`src/rtl/bus_loader.sv`:
```
// Byte-stream bus initiator: host frames become single-word reads and writes on the CPU data bus.
// Optional feature: define BUS_LOADER_AUTOINC_EN for post-access address increment and the 0x4E write command.
module bus_loader #(
  parameter int TIMEOUT_CYCLES = 255
) (
  input  logic        clk,
  input  logic        rst,
  input  logic [7:0]  rx_data,
  input  logic        rx_valid,
  output logic        rx_ready,
  output logic [7:0]  tx_data,
  output logic        tx_valid,
  input  logic        tx_ready,
  output logic        bus_req,
  input  logic        bus_gnt,
  output logic        bus_we,
  output logic [31:0] bus_a,
  output logic [31:0] bus_wd,
  input  logic [31:0] bus_rd,
  output logic        frame_err,
  output logic        busy
);

  localparam int TW = $clog2(TIMEOUT_CYCLES + 1);
  localparam logic [TW-1:0] TMO_LAST = TW'(TIMEOUT_CYCLES - 1);

  // Handshakes: a byte moves on a rising edge only when its valid and ready are both high.
  typedef enum logic [2:0] {
    S_IDLE,
    S_ADDR,
    S_DATA,
    S_REQ,
    S_RESP,
    S_ERR
  } state_t;

  state_t          state, state_next;
  logic [1:0]      cnt;
  logic            is_write;
  logic [31:0]     addr_q;
  logic [23:0]     data_q;
  logic [31:0]     bus_a_q, bus_wd_q, resp_q;
  logic [TW-1:0]   tmo_cnt;
  logic            frame_err_q, frame_err_next;
  logic            collecting, accept, tx_fire, timeout_hit;
  logic            cmd_rd, cmd_wr, cmd_inc;
  logic [31:0]     addr_shift, data_shift;

  assign collecting = (state == S_ADDR) || (state == S_DATA);
  assign rx_ready   = (state == S_IDLE) || collecting;
  assign accept     = rx_valid && rx_ready;
  assign tx_valid   = (state == S_RESP) || (state == S_ERR);
  assign tx_fire    = tx_valid && tx_ready;
  assign bus_req    = (state == S_REQ);
  assign bus_we     = bus_req && bus_gnt && is_write;
  assign bus_a      = bus_a_q;
  assign bus_wd     = bus_wd_q;
  assign frame_err  = frame_err_q;
  assign busy       = (state != S_IDLE);

  assign cmd_rd = (rx_data == 8'h52);
  assign cmd_wr = (rx_data == 8'h57);
`ifdef BUS_LOADER_AUTOINC_EN
  assign cmd_inc = (rx_data == 8'h4E);
`else
  assign cmd_inc = 1'b0;
`endif

  // Fields arrive MSB first, so each new byte shifts in at the bottom.
  assign addr_shift  = {addr_q[23:0], rx_data};
  assign data_shift  = {data_q, rx_data};
  assign timeout_hit = collecting && !accept && (tmo_cnt == TMO_LAST);

  always_comb begin
    state_next     = state;
    frame_err_next = 1'b0;
    tx_data        = 8'h00;
    case (state)
      S_IDLE: begin
        if (accept) begin
          if (cmd_rd || cmd_wr) begin
            state_next = S_ADDR;
          end else if (cmd_inc) begin
            state_next = S_DATA;
          end else begin
            state_next     = S_ERR;
            frame_err_next = 1'b1;
          end
        end
      end
      S_ADDR: begin
        if (accept && (cnt == 2'd3)) begin
          state_next = is_write ? S_DATA : S_REQ;
        end else if (timeout_hit) begin
          state_next     = S_IDLE;
          frame_err_next = 1'b1;
        end
      end
      S_DATA: begin
        if (accept && (cnt == 2'd3)) begin
          state_next = S_REQ;
        end else if (timeout_hit) begin
          state_next     = S_IDLE;
          frame_err_next = 1'b1;
        end
      end
      S_REQ: begin
        if (bus_gnt) state_next = S_RESP;
      end
      S_RESP: begin
        if (is_write) begin
          tx_data = 8'h4B;
        end else begin
          case (cnt)
            2'd0:    tx_data = resp_q[31:24];
            2'd1:    tx_data = resp_q[23:16];
            2'd2:    tx_data = resp_q[15:8];
            default: tx_data = resp_q[7:0];
          endcase
        end
        if (tx_fire && (is_write || (cnt == 2'd3))) state_next = S_IDLE;
      end
      S_ERR: begin
        tx_data = 8'h3F;
        if (tx_fire) state_next = S_IDLE;
      end
      default: state_next = S_IDLE;
    endcase
  end

  always_ff @(posedge clk) begin
    if (rst) begin
      state       <= S_IDLE;
      cnt         <= 2'd0;
      is_write    <= 1'b0;
      addr_q      <= '0;
      data_q      <= '0;
      bus_a_q     <= '0;
      bus_wd_q    <= '0;
      resp_q      <= '0;
      tmo_cnt     <= '0;
      frame_err_q <= 1'b0;
    end else begin
      state       <= state_next;
      frame_err_q <= frame_err_next;

      // The byte counter restarts on every state change so each phase counts from 0.
      if (state_next != state) begin
        cnt <= 2'd0;
      end else if ((accept && collecting) || (tx_fire && (state == S_RESP))) begin
        cnt <= cnt + 2'd1;
      end

      if (accept || !collecting) begin
        tmo_cnt <= '0;
      end else begin
        tmo_cnt <= tmo_cnt + 1'b1;
      end

      if (accept && (state == S_IDLE)) begin
        is_write <= cmd_wr || cmd_inc;
      end

      // Bus address/data registers load on the edge that enters REQ, so they are stable for the access.
      if (accept && (state == S_ADDR)) begin
        addr_q <= addr_shift;
        if ((cnt == 2'd3) && !is_write) begin
          bus_a_q <= {addr_shift[31:2], 2'b00};
        end
      end

      if (accept && (state == S_DATA)) begin
        data_q <= data_shift[23:0];
        if (cnt == 2'd3) begin
          bus_a_q  <= {addr_q[31:2], 2'b00};
          bus_wd_q <= data_shift;
        end
      end

      if ((state == S_REQ) && bus_gnt) begin
        if (!is_write) resp_q <= bus_rd;
`ifdef BUS_LOADER_AUTOINC_EN
        addr_q <= {addr_q[31:2] + 30'd1, 2'b00};
`endif
      end
    end
  end

endmodule

```
`config.mk`:
```
export PLATFORM = ihp-sg13g2
export DESIGN_NAME = bus_loader
export DESIGN_NICKNAME = d
export VERILOG_FILES = /design/src/rtl/bus_loader.sv
export SDC_FILE = /design/constraint.sdc
export NUM_CORES = 1
export LEC_CHECK = 0
export BUFFER_PORTS_ARGS = -buffer_cell sg13g2_buf_2
export CELL_PAD_IN_SITES_DETAIL_PLACEMENT = 1
export CELL_PAD_IN_SITES_GLOBAL_PLACEMENT = 2
export CORE_MARGIN = 20
export CORE_UTILIZATION = 38
export DETAILED_ROUTE_END_ITERATION = 10
export GPL_TIMING_DRIVEN = 0
export PLACE_DENSITY_LB_ADDON = 0.1
export SLEW_MARGIN = 20
export SYNTH_ARGS = -nofsm -noshare
export SYNTH_HDL_FRONTEND = slang
export SYNTH_SLANG_ARGS = --single-unit
```
`constraint.sdc`:
```
create_clock -name clk -period 1.55 [get_ports clk]
set_clock_uncertainty 0.1 [all_clocks]
set_input_delay 0.0775 -clock clk [delete_from_list [all_inputs] [get_ports clk]]
set_output_delay 0.0775 -clock clk [all_outputs]
set_load 0.02 [all_outputs]
```
======== Word level (Yosys, flattened, before mapping) ========
Cells that the tools add are included.
word-level totals
  output and inout bits ................... 78
  flip-flop bits (word level) ............. 167
  bits of input ports ..................... 45
cells by class
  muxes and demuxes ....................... 22
  bitwise operators ....................... 1
  equality and inequality tests ........... 12
  reductions and logical operators ........ 32
  $add $sub $neg .......................... 2
operator list
  operator                                       number
  two-way mux 32 bit                             4
  two-way mux 3 bit                              8
  case mux 8 bit (3 select lines)                1
  case mux 3 bit (6 select lines)                1
  == test 8 x 7 -> 1 bit, second input constant  2
  case mux 8 bit (2 select lines)                1
  logical AND 1 bit                              14
  adder 8 x 1 -> 8 bit, second input constant    1
  == test 8 bit, second input constant           1
  two-way mux 8 bit                              1
  logical OR 1 bit                               7
  == test 3 x 2 -> 1 bit, second input constant  2
  == test 3 bit, second input constant           2
  OR reduction 2 bit                             3
  two-way mux 1 bit                              5
  == test 2 bit, second input constant           2
  AND reduction 2 bit                            2
  == test 3 x 1 -> 1 bit, second input constant  1
  zero test 1 bit                                3
  zero test 3 bit                                1
  inequality test 3 bit                          1
  nonzero test 3 bit                             1
  adder 2 x 1 -> 2 bit, second input constant    1
  == test 2 x 1 -> 1 bit, second input constant  1
  other kinds (3)                                3

======== Depth between registers and ports, before layout ========
Gate-level depths: netlist of run 1.
  depth after elaboration ................. 12
  mapped depth ............................ 8
  gate-level depth less buffers ........... 7

======== Worst setup path before layout of run 1 ========
OpenSTA, ideal clock, no wires.
  kind .................................... register to register
  start ................................... reg state[0]
  end ..................................... reg cnt[1]
  clock period less this slack ............ 1.121 ns
  path slack .............................. 0.429 ns
  data required time ...................... 1.330 ns
  cell stages (with the launch flop) ...... 8
  setup time .............................. 0.120 ns
  arrival time ............................ 0.901 ns
  cells stage by stage .................... dfrbpq_1 -> buf_8 -> nand2b_2 -> nand2b_1 -> buf_2 -> a21oi_1 -> xor2_1 -> and4_1
between the ends
  cells in the longest elaborated chain, start to end .. 12
  elaborated cells on any way between the ends .. 29
RTL lines
  element                                                                  line     text
  from (decl)                                                              37       state_t state, state_next;
  from (signal assigned)                                                   144      state <= state_next;
  == test 3 x 1 -> 1 bit / == test 3 x 2 -> 1 bit (equally long branches)  49, 78
  logical OR 1 bit                                                         49       assign collecting = (state == S_ADDR) || (state == S_DATA);
  logical OR 1 bit                                                         50       assign rx_ready = (state == S_IDLE) || collecting;
  logical AND 1 bit                                                        51       assign accept = rx_valid && rx_ready;
  zero test 1 bit                                                          72       assign timeout_hit = collecting && !accept && (tmo_cnt == TMO_LAST);
  logical AND 1 bit (2 in series)                                          72
  two-way mux 3 bit                                                        94, 102
  two-way mux 3 bit, on equally long branches                              100, 92
  case mux 3 bit (6 select lines)                                          78       case (state)
  inequality test 3 bit                                                    148      if (state_next != state) begin
  OR reduction 2 bit (no line)                                             n/a
  to (signal assigned)                                                     151      cnt <= cnt + 2'd1;
  to (decl)                                                                38       logic [1:0] cnt;
Several ways; a longest one is shown, not always the timed one.
A chain may end at the register's enable or synchronous reset.

======== Worst setup path after layout of run 1 ========
  start ................................... reg is_write
  end ..................................... reg bus_a_q[8] (netlist: bus_a[8])
between the ends
  cells in the longest elaborated chain, start to end .. 6
RTL lines
  element                 line  text
  from (decl)             39    logic is_write;
  from (signal assigned)  161   is_write <= cmd_wr || cmd_inc;
  zero test 1 bit (*)     n/a
  logical AND 1 bit (*)   167   if ((cnt == 2'd3) && !is_write) begin
  two-way mux 32 bit (*)  167
  two-way mux 32 bit (*)  165   if (accept && (state == S_ADDR)) begin
  two-way mux 32 bit      174   if (cnt == 2'd3) begin
  two-way mux 32 bit (*)  172   if (accept && (state == S_DATA)) begin
  to (signal assigned)    168   bus_a_q <= {addr_shift[31:2], 2'b00};
  to (signal assigned)    175   bus_a_q <= {addr_q[31:2], 2'b00};
  to (decl)               42    logic [31:0] bus_a_q, bus_wd_q, resp_q;
Mark *: on every way between the ends. The rest lies on a longest branch, timed or not.

==> results by stage, run 1 <==
Status:
- The run finished, with violations left.
- The final reports fail on fanout limit.

Detailed routing:
- The average vias per placed instance is 5.29.
- The first detailed-routing pass took 4 iterations.
- After detailed routing, the number of remaining DRC violations is 0.
- The final antenna-violating net count is 0.
- The routed layout has 6758 vias.
- The wire length reported by the detailed router is 34900 um.
- Dividing the detail-routed wire length by the instance count gives 27.4 um.
- The number of DRC markers after the initial detailed-route iteration is 279.

Logic synthesis:
- The combinational family with the most area after synthesis is simple AND/OR/NAND/NOR gates.
- Multiplexer cells account for 2.14% of the synthesized area.
- For this run, the number of Yosys warnings is 1.
- Summing the areas of all compound-gate instances in the mapped netlist gives 13.3% of the synthesized area.
- In this run the mean area of a mapped cell was 17.2 um2.
- The sequential fraction of the synthesis area is 57.5%.
- The area of the mapped netlist is 14200 um2.
- Synthesis instantiated 36 different standard cells from the library.
- The area share of xor/xnor cells in the synthesized design is 1.12%.
- The fraction of the mapped netlist area in simple logic gates is 20.2%.
- Counting flops and latches in the post-synthesis netlist gives 167.
- For this run, the leading register cell type out of synthesis is sg13g2_dfrbpq_1.
- After technology mapping, the gate count stands at 826.

Critical path:
- The delay of the slowest critical-path stage is 0.17 ns.
- The worst setup path category is reg -> reg.
- On the critical path, the stage with the largest delay is an instance of sg13g2_dfrbpq_1.
- The startpoint of the most critical register-to-register path is is_write$_SDFFE_PP0P_.
- Walking the worst path, the cells encountered are buf_4 -> buf_2 -> nand3b_1 -> nor4_2 -> buf_4 -> buf_4 -> buf_2 -> a22oi_1 -> a21oi_1.
- The worst setup path is captured at a flip-flop.
- The most common cell type on the critical path is sg13g2_buf_4.
- In this run the worst setup path begins at is_write$_SDFFE_PP0P_.
- The endpoint required time on the critical path is 1.69 ns.
- The worst-path maximum fanout is 8.
- The element type at the critical path start is a flip-flop.
- Data on the critical path arrives at its endpoint at 1.60 ns.

GRT:
- The total overflow left after global routing is 0.
- The via count of the first global-routing pass is 7452.
- The largest net degree at the start of global routing is 17.
- The number of antenna violations at the first check in global routing came to 0.
- The global-route wire length before repair is 52800 um.
- Across every metal layer, demand over resource in global routing totals 8.50%.

Timing:
- The worst path uses 94.3% of the clock period.
- For the finished layout, the period the worst path requires is 1.46 ns.
- Setup repair after global routing left no endpoint under its margin.
- The final max-slew violation count is 0.
- Setup violations remaining at the end of the flow were counted as 0.
- The number of max-fanout violations in the final report is 1.
- The timing-limited maximum frequency is 684 MHz.
- The tightest hold path in the finished design has a slack of 0.151 ns.
- Adding up every negative setup slack in the final design gives 0 ns.
- Measured against its own limit, the worst slew margin works out to 87.2%.
- The number of hold violations in the final report came to 0.
- Setup slack closes at 0.0881 ns.
- For the pin with the worst max-slew slack, the measured transition is 0.322 ns.

Placed design:
- The count of placed standard cells including taps is 1169.
- The minimum setup slack after placement is -0.409 ns.
- The post-detailed-placement half-perimeter wirelength is 26900 um.
- The final weighted congestion in routability-driven placement is 0.518.
- The number of buffer cells added on primary ports is 120.

Clock network:
- The number of buffers inserted during clock tree synthesis is 49.
- Clock latency on the worst-skew pair, taken at its later pin, is 0.37 ns.
- The number of sinks handled by clock tree synthesis is 167.
- The clock slew seen by the registers of the worst setup and hold paths is 0.03 ns.
- The cell at the root of the clock tree is sg13g2_buf_8.
- The CTS tree is built.
- The H-tree level count is 5.
- The maximum count of clock buffers along a single path is 3.

Power and ir drop:
- Summing internal, switching and leakage power gives 10.9 mW.
- Dividing total power by cell area gives a power density of 559 nW/um2.
- The highest ir drop seen on vdd is 0.0118 V.
- The reported leakage power is 1070 nW.

Floorplan:
- The initial standard-cell utilization of the core is 39.0%.
- The placeable core area is 36500 um2.
- During I/O placement, the number of pins put on the boundary was 123.
- The number of core rows is 50.
- In this run the horizontal extent of the chip is 233 um.
- The count of inserted tapcells is 0.
- The die area is 54500 um2.
- The y dimension of the die is 233 um.

Min path:
- The worst hold path begins at bus_rd[28].
- The path class of the lowest-slack min-delay path is in -> reg.

Flow run:
- Across the run, the number of max-cap violations was 0.

Layout:
- Cells with a size suffix above 1 make up 19.8% of the layout.
- The relative area change from synthesis to final layout is 36.6%.
- The net count of the finished layout is 1317.
- The filler cells instantiated in the layout total 2441.
- The number of antenna repair diodes is 0.
- The number of non-filler instances in the completed layout is 1277.
[synthesized netlist by cell type (2+ instances only)]
| cell | instances | area, um2 |
|---|---|---|
| sg13g2_nor2b_1 | 7 | 63.5 |
| sg13g2_nand2_2 | 2 | 21.8 |
| sg13g2_nor4_1 | 2 | 21.8 |
| sg13g2_nor3_1 | 7 | 63.5 |
| sg13g2_buf_8 | 8 | 189 |
| sg13g2_nor2_1 | 20 | 145 |
| sg13g2_inv_2 | 2 | 14.5 |
| sg13g2_dfrbpq_1 | 167 | 8180 |
| sg13g2_or2_1 | 2 | 18.1 |
| sg13g2_buf_4 | 14 | 203 |
| sg13g2_nand2b_1 | 37 | 336 |
| sg13g2_xor2_1 | 6 | 87.1 |
| sg13g2_o21ai_1 | 5 | 45.4 |
| sg13g2_xnor2_1 | 5 | 72.6 |
| sg13g2_nand2b_2 | 2 | 29.0 |
| sg13g2_nand3_1 | 4 | 36.3 |
| sg13g2_a22oi_1 | 31 | 336 |
| sg13g2_buf_2 | 18 | 163 |
| sg13g2_nand3b_1 | 2 | 25.4 |
| sg13g2_buf_1 | 27 | 196 |
| sg13g2_a21oi_1 | 164 | 1490 |
| sg13g2_nand4_1 | 2 | 21.8 |
| sg13g2_mux4_1 | 8 | 305 |
| sg13g2_inv_1 | 7 | 38.1 |
| sg13g2_and2_1 | 10 | 90.7 |
| sg13g2_and4_1 | 3 | 43.5 |
| sg13g2_nor2_2 | 3 | 32.7 |
| sg13g2_nor3_2 | 2 | 32.7 |
| sg13g2_nand2_1 | 252 | 1830 |
[routing by layer]
layer	vias up	wire (um)	global-route usage [%]
Metal1	3646	-	-
Metal2	3072	19100	20.9
Metal3	40	15600	13.8
Metal4	0	200	0.0561
Metal5	-	0	0
[per-stage QoR]
step           utilization [%]  instance area, um2
2_1_floorplan                -               15400
3_3_place_gp              45.3               16500
3_5_place_dp              46.4               16900
4_1_cts                   53.0               19300
5_1_grt                   53.3               19400
6_report                  53.3               19400
[cell usage in the layout (no fill, tap or decap), types with 6 or more instances in the layout]
master / count
sg13g2_buf_8: 45
sg13g2_a22oi_1: 31
sg13g2_xor2_1: 6
sg13g2_buf_2: 153
sg13g2_buf_16: 16
sg13g2_buf_1: 63
sg13g2_nand2_1: 251
sg13g2_dfrbpq_1: 166
sg13g2_and2_1: 10
sg13g2_a21oi_1: 164
sg13g2_inv_1: 14
sg13g2_dlygate4sd3_1: 45
sg13g2_tiehi: 167
sg13g2_mux4_1: 8
sg13g2_nor2_1: 20
sg13g2_buf_4: 23
sg13g2_nor2b_1: 7
sg13g2_nand2b_1: 37
[flip-flops by register name (all words and copies together), names as in the netlist, 2 cells and up]
register  flops
bus_a        32
resp_q       32
cnt           2
state         3
tmo_cnt       8
data_q       24
bus_wd       32
addr_q       32
[final cells by class]
class                   count  area (um2)  share of cell area (%)
plain buffers              66         749                    3.85
clock buffers              49        1500                    7.74
clock inverters             7        38.1                   0.196
inverters                   9        52.6                   0.271
multi-input cells         582        5250                    27.0
flip-flops and latches    167        8180                    42.1
tie cells                 167        1210                    6.23
repair buffers            230        2450                    12.6
[repair_timing]
item / in CTS / in global routing
pin swaps: 2 / 3
setup buffers: 2 / 6
endpoints found under the hold margin: 70 / 0
setup endpoints to repair: 104 / 108
hold buffers: 45 / 0
gates resized for setup: 34 / 13
[power by group]
| group | switching (mW) | internal [mW] |
|---|---|---|
| sequential | 0.0123 | 5.86 |
| clock | 1.44 | 3.07 |
| combinational | 0.267 | 0.204 |
[final timing paths]
check,endpoint,slack (ns),depth (start not counted)
setup reg to reg,bus_a[8]$_SDFF_PP0_,0.09,9
hold / removal,resp_q[28]$_SDFFE_PP0P_,0.15,4
hold reg to reg,bus_a[1]$_SDFF_PP0_,0.17,1
setup / recovery,bus_a[8]$_SDFF_PP0_,0.09,9
[kinds of logic (layout without fill, tap and decap cells)]
group | count (synthesis) | count (layout)
other cells | 1 | 167
buf+inv | 76 | 361
flops | 167 | 167
xor+xnor | 11 | 11
compound gates | 202 | 202
simple gates | 361 | 361
mux | 8 | 8
[worst max-delay path: cells and delay by family, from the launching register on]
family	cells	cell delay, ns
buf+inv	5	0.59
flops	1	0.17
simple gates	2	0.28
compound gates	2	0.20
Power figures use the tool's default switching activity.
==> run 2, diff against run 1 <==
--- a/config.mk
+++ b/config.mk
@@ -9,7 +9,7 @@
 export CELL_PAD_IN_SITES_DETAIL_PLACEMENT = 1
 export CELL_PAD_IN_SITES_GLOBAL_PLACEMENT = 2
 export CORE_MARGIN = 20
-export CORE_UTILIZATION = 38
+export CORE_UTILIZATION = 40
 export DETAILED_ROUTE_END_ITERATION = 10
 export GPL_TIMING_DRIVEN = 0
 export PLACE_DENSITY_LB_ADDON = 0.1
==> constraint.sdc (replaced) <==
create_clock -name clk -period 1.7 [get_ports clk]
set_clock_uncertainty 0.1 [all_clocks]
set_input_delay 0.085 -clock clk [delete_from_list [all_inputs] [get_ports clk]]
set_output_delay 0.085 -clock clk [all_outputs]
set_load 0.02 [all_outputs]
==> results by stage, run 2 (same netlist as run 1, synthesis figures left out) <==
Timing:
- The final max-slew violation count was 0.
- The number of setup violations in the final report is 0.
- The timing-limited maximum frequency is 626 MHz.
- Setup repair after global routing left no endpoint under its margin.
- The slew at the pin closest to its max-slew limit is 0.365 ns.
- The number of hold violations in the final report is 0.
- For the finished layout, the period the worst path requires is 1.60 ns.
- The worst relative slew slack is 85.5%.
- The worst path meets setup with 0.102 ns of slack.
- The fraction of the cycle the final worst path needs is 94.0%.
- The number of max-fanout violations in the final report came to 1.
- The sum of negative setup slack is 0 ns.

Layout:
- The most common library cell in the layout ignoring fill and taps is sg13g2_nand2_1.
- The final design area excluding fillers is 19300 um2.
- The area taken by flip-flops and latches is 8180 um2.
- The ratio of cells with drive above 1 in the final layout is 19.0%.
- In the final design database the tool counted 1314 nets.
- The relative area change from synthesis to final layout is 35.9%.
- The total of fill cells in the finished design is 2322.
- The number of antenna repair diodes is 0.
- Summing all multi-input logic gate instances after layout gives 5240 um2.
- Leaving out fill and tap cells, the most frequent cells in the layout are 251 x sg13g2_nand2_1, 167 x sg13g2_dfrbpq_1, 167 x sg13g2_tiehi, 164 x sg13g2_a21oi_1, 147 x sg13g2_buf_2.

Floorplan:
- The number of top-level design ports is 123.
- The floorplan has 49 rows.
- The initial standard-cell utilization of the core is 40.8%.
- The placeable core area is 34900 um2.
- The floorplan step defined a die boundary enclosing 52300 um2.
- Tap insertion was completed with 0 tapcells.
- The horizontal extent of the die is 229 um.
- The y dimension of the die is 229 um.

Min path:
- In this run the most critical hold path is launched from bus_rd[3].
- The path class of the lowest-slack min-delay path is in -> reg.
- For hold timing, the worst endpoint is resp_q[3]$_SDFFE_PP0P_.
- Along the worst hold path, the cell count comes to 4.

Status:
- The checks that failed: fanout limit.
- The run finished, with violations left.

Detailed routing:
- The number of vias after detailed routing is 6879.
- The average vias per placed instance is 5.40.
- The DRC violation count after routing is 0.
- For this block, the routed nets add up to 35000 um of wire.
- The routed wire length per instance is 27.5 um.
- The iteration count of the initial detailed-routing pass is 4.
- The final antenna-violating net count is 0.
- The number of DRC markers after the initial detailed-route iteration is 249.

Power and ir drop:
- Power comes to 9.90 mW.
- The internal portion of the total power is 8.33 mW.
- The worst-case IR drop observed on VDD is 0.0109 V.
- For this design the ratio of total power to cell area is 512 nW/um2.
- Of the total power, combinational logic draws 4.3%.
- The switching power share of the total is 15.8%.
- The share of total power dissipated in the clock network is 41.6%.
- Sequential cells burn 54.1% of the power.
- Summed over all nets, the switching power comes to 1.57 mW.
- The analysis attributes to cell leakage a power of 966 nW.

Clock network:
- The cell at the root of the clock tree is sg13g2_buf_8.
- The clock network latency to the later pin of the worst-skew pair is 0.38 ns.
- The H-tree was split into 5 levels.
- The number of buffers inserted during clock tree synthesis is 49.
- Clock-pin slew was measured on the worst setup and hold paths at 0.03 ns.
- The CTS tree is built.
- The maximum count of clock buffers along a single path is 3.
- The clock net in this run drives a total of 167 sinks.

GRT:
- The via count of the first global-routing pass came to 7420.
- The total routing resource utilization after global routing is 8.98%.
- The global-route wire length before repair is 53200 um.
- For this run the aggregate overflow at the end of global routing stands at 0.
- Entering global routing, the biggest net connects 17 pins.
- The number of antenna violations at the first check in global routing was 0.

Placed design:
- At the placement stage, the worst setup path has a slack of -0.328 ns.
- The area after detailed placement is 16900 um2.
- The number of buffer cells added on primary ports is 120.
- The final weighted congestion in routability-driven placement is 0.520.
- Detailed placement finished with a half-perimeter wire length of 26600 um.

Critical path:
- The largest individual stage delay along the critical path comes from the cell sg13g2_mux4_1.
- The most common cell type on the critical path is sg13g2_buf_2.
- The worst register-to-register path has a setup slack of 0.11 ns.
- The endpoint identified for the worst register-to-register timing path is bus_a[24]$_SDFF_PP0_.
- The worst setup path is captured at an output port.
- Of all nets on the critical path, the largest fanout is 8.
- The worst register-to-register path has a depth of 10.
- The critical path goes through buf_2 -> buf_8 -> buf_4 -> mux4_1 -> nor2_1 -> nor3_1 -> buf_2.
- The delay of the slowest critical-path stage is 0.18 ns.
- The worst setup path is of the reg -> out kind.
- The worst setup path is launched from a flip-flop.
- The startpoint of the most critical register-to-register path is state[1]$_SDFF_PP0_.
- At the worst endpoint, the arrival time is 1.41 ns.
- The endpoint required time on the critical path is 1.51 ns.

Flow run:
- Across the run, the number of max-cap violations was 0.
==> run 2: per-layer routing <==
| metal | share of wire (%) | wire (um) | vias up | track usage (%) |
|---|---|---|---|---|
| Metal5 | 0 | 0 | - | 0 |
| Metal1 | - | - | 3644 | - |
| Metal2 | 54 | 18900 | 3157 | 22.6 |
| Metal3 | 44 | 15500 | 78 | 14.2 |
| Metal4 | 1.6 | 557 | 0 | 0 |
==> run 2: power groups by stage <==
stage,sequential (mW),combinational (mW),clock (mW)
after floorplan,5.40,0.205,0
after global placement,5.40,0.323,0
after detailed placement,5.40,0.348,0
after CTS,5.35,0.412,4.17
after global routing,5.35,0.470,4.35
final,5.36,0.429,4.12
==> run 2: critical path: cells and delay by family (launching register included) <==
family        cells  cell delay (ns)
simple gates      2             0.20
buf+inv           4             0.48
flops             1             0.17
mux               1             0.18
==> run 2: repair_timing <==
item                                   CTS  global route
pin swaps                                0             3
setup endpoints to repair               89            80
gates resized for setup                 13            18
hold buffers                            44             0
setup buffers                            0             5
endpoints found under the hold margin   70             0
==> run 2: metrics by stage <==
stage / cells / hold WS (ns) / utilization [%]
5_1_grt: 1274 / 0.144 / 55.5
2_1_floorplan: 992 / 0.0908 / -
6_report: 1274 / 0.163 / 55.5
4_1_cts: 1269 / 0.145 / 55.2
3_5_place_dp: 1169 / 0.160 / 48.6
3_3_place_gp: 1112 / 0.158 / 47.4
==> run 2: layout make-up <==
class | instances | share of cell area [%]
buffer | 67 | 3.88
tie | 167 | 6.27
multi-input combinational | 582 | 27.1
timing repair buffer | 226 | 12.2
clock buffer | 49 | 7.78
clock inverter | 7 | 0.197
sequential | 167 | 42.3
inverter | 9 | 0.272
==> run 2: worst max-delay path by stage <==
| stage | cells after the start | endpoint | startpoint | slack, ns |
|---|---|---|---|---|
| 2_1_floorplan | 7 | cnt[1]$_SDFFE_PP0P_ | state[0]$_SDFF_PP0_ | 0.58 |
| 3_3_place_gp | 5 | cnt[0]$_SDFFE_PP0P_ | cnt[1]$_SDFFE_PP0P_ | 0.41 |
| 3_5_place_dp | 11 | resp_q[27]$_SDFFE_PP0P_ | state[1]$_SDFF_PP0_ | -0.33 |
| 4_1_cts | 11 | resp_q[14]$_SDFFE_PP0P_ | state[1]$_SDFF_PP0_ | 0.002 |
| 5_1_grt | 7 | tx_data[4] | state[0]$_SDFF_PP0_ | 0.01 |
| 6_report | 7 | tx_data[6] | cnt[0]$_SDFFE_PP0P_ | 0.10 |
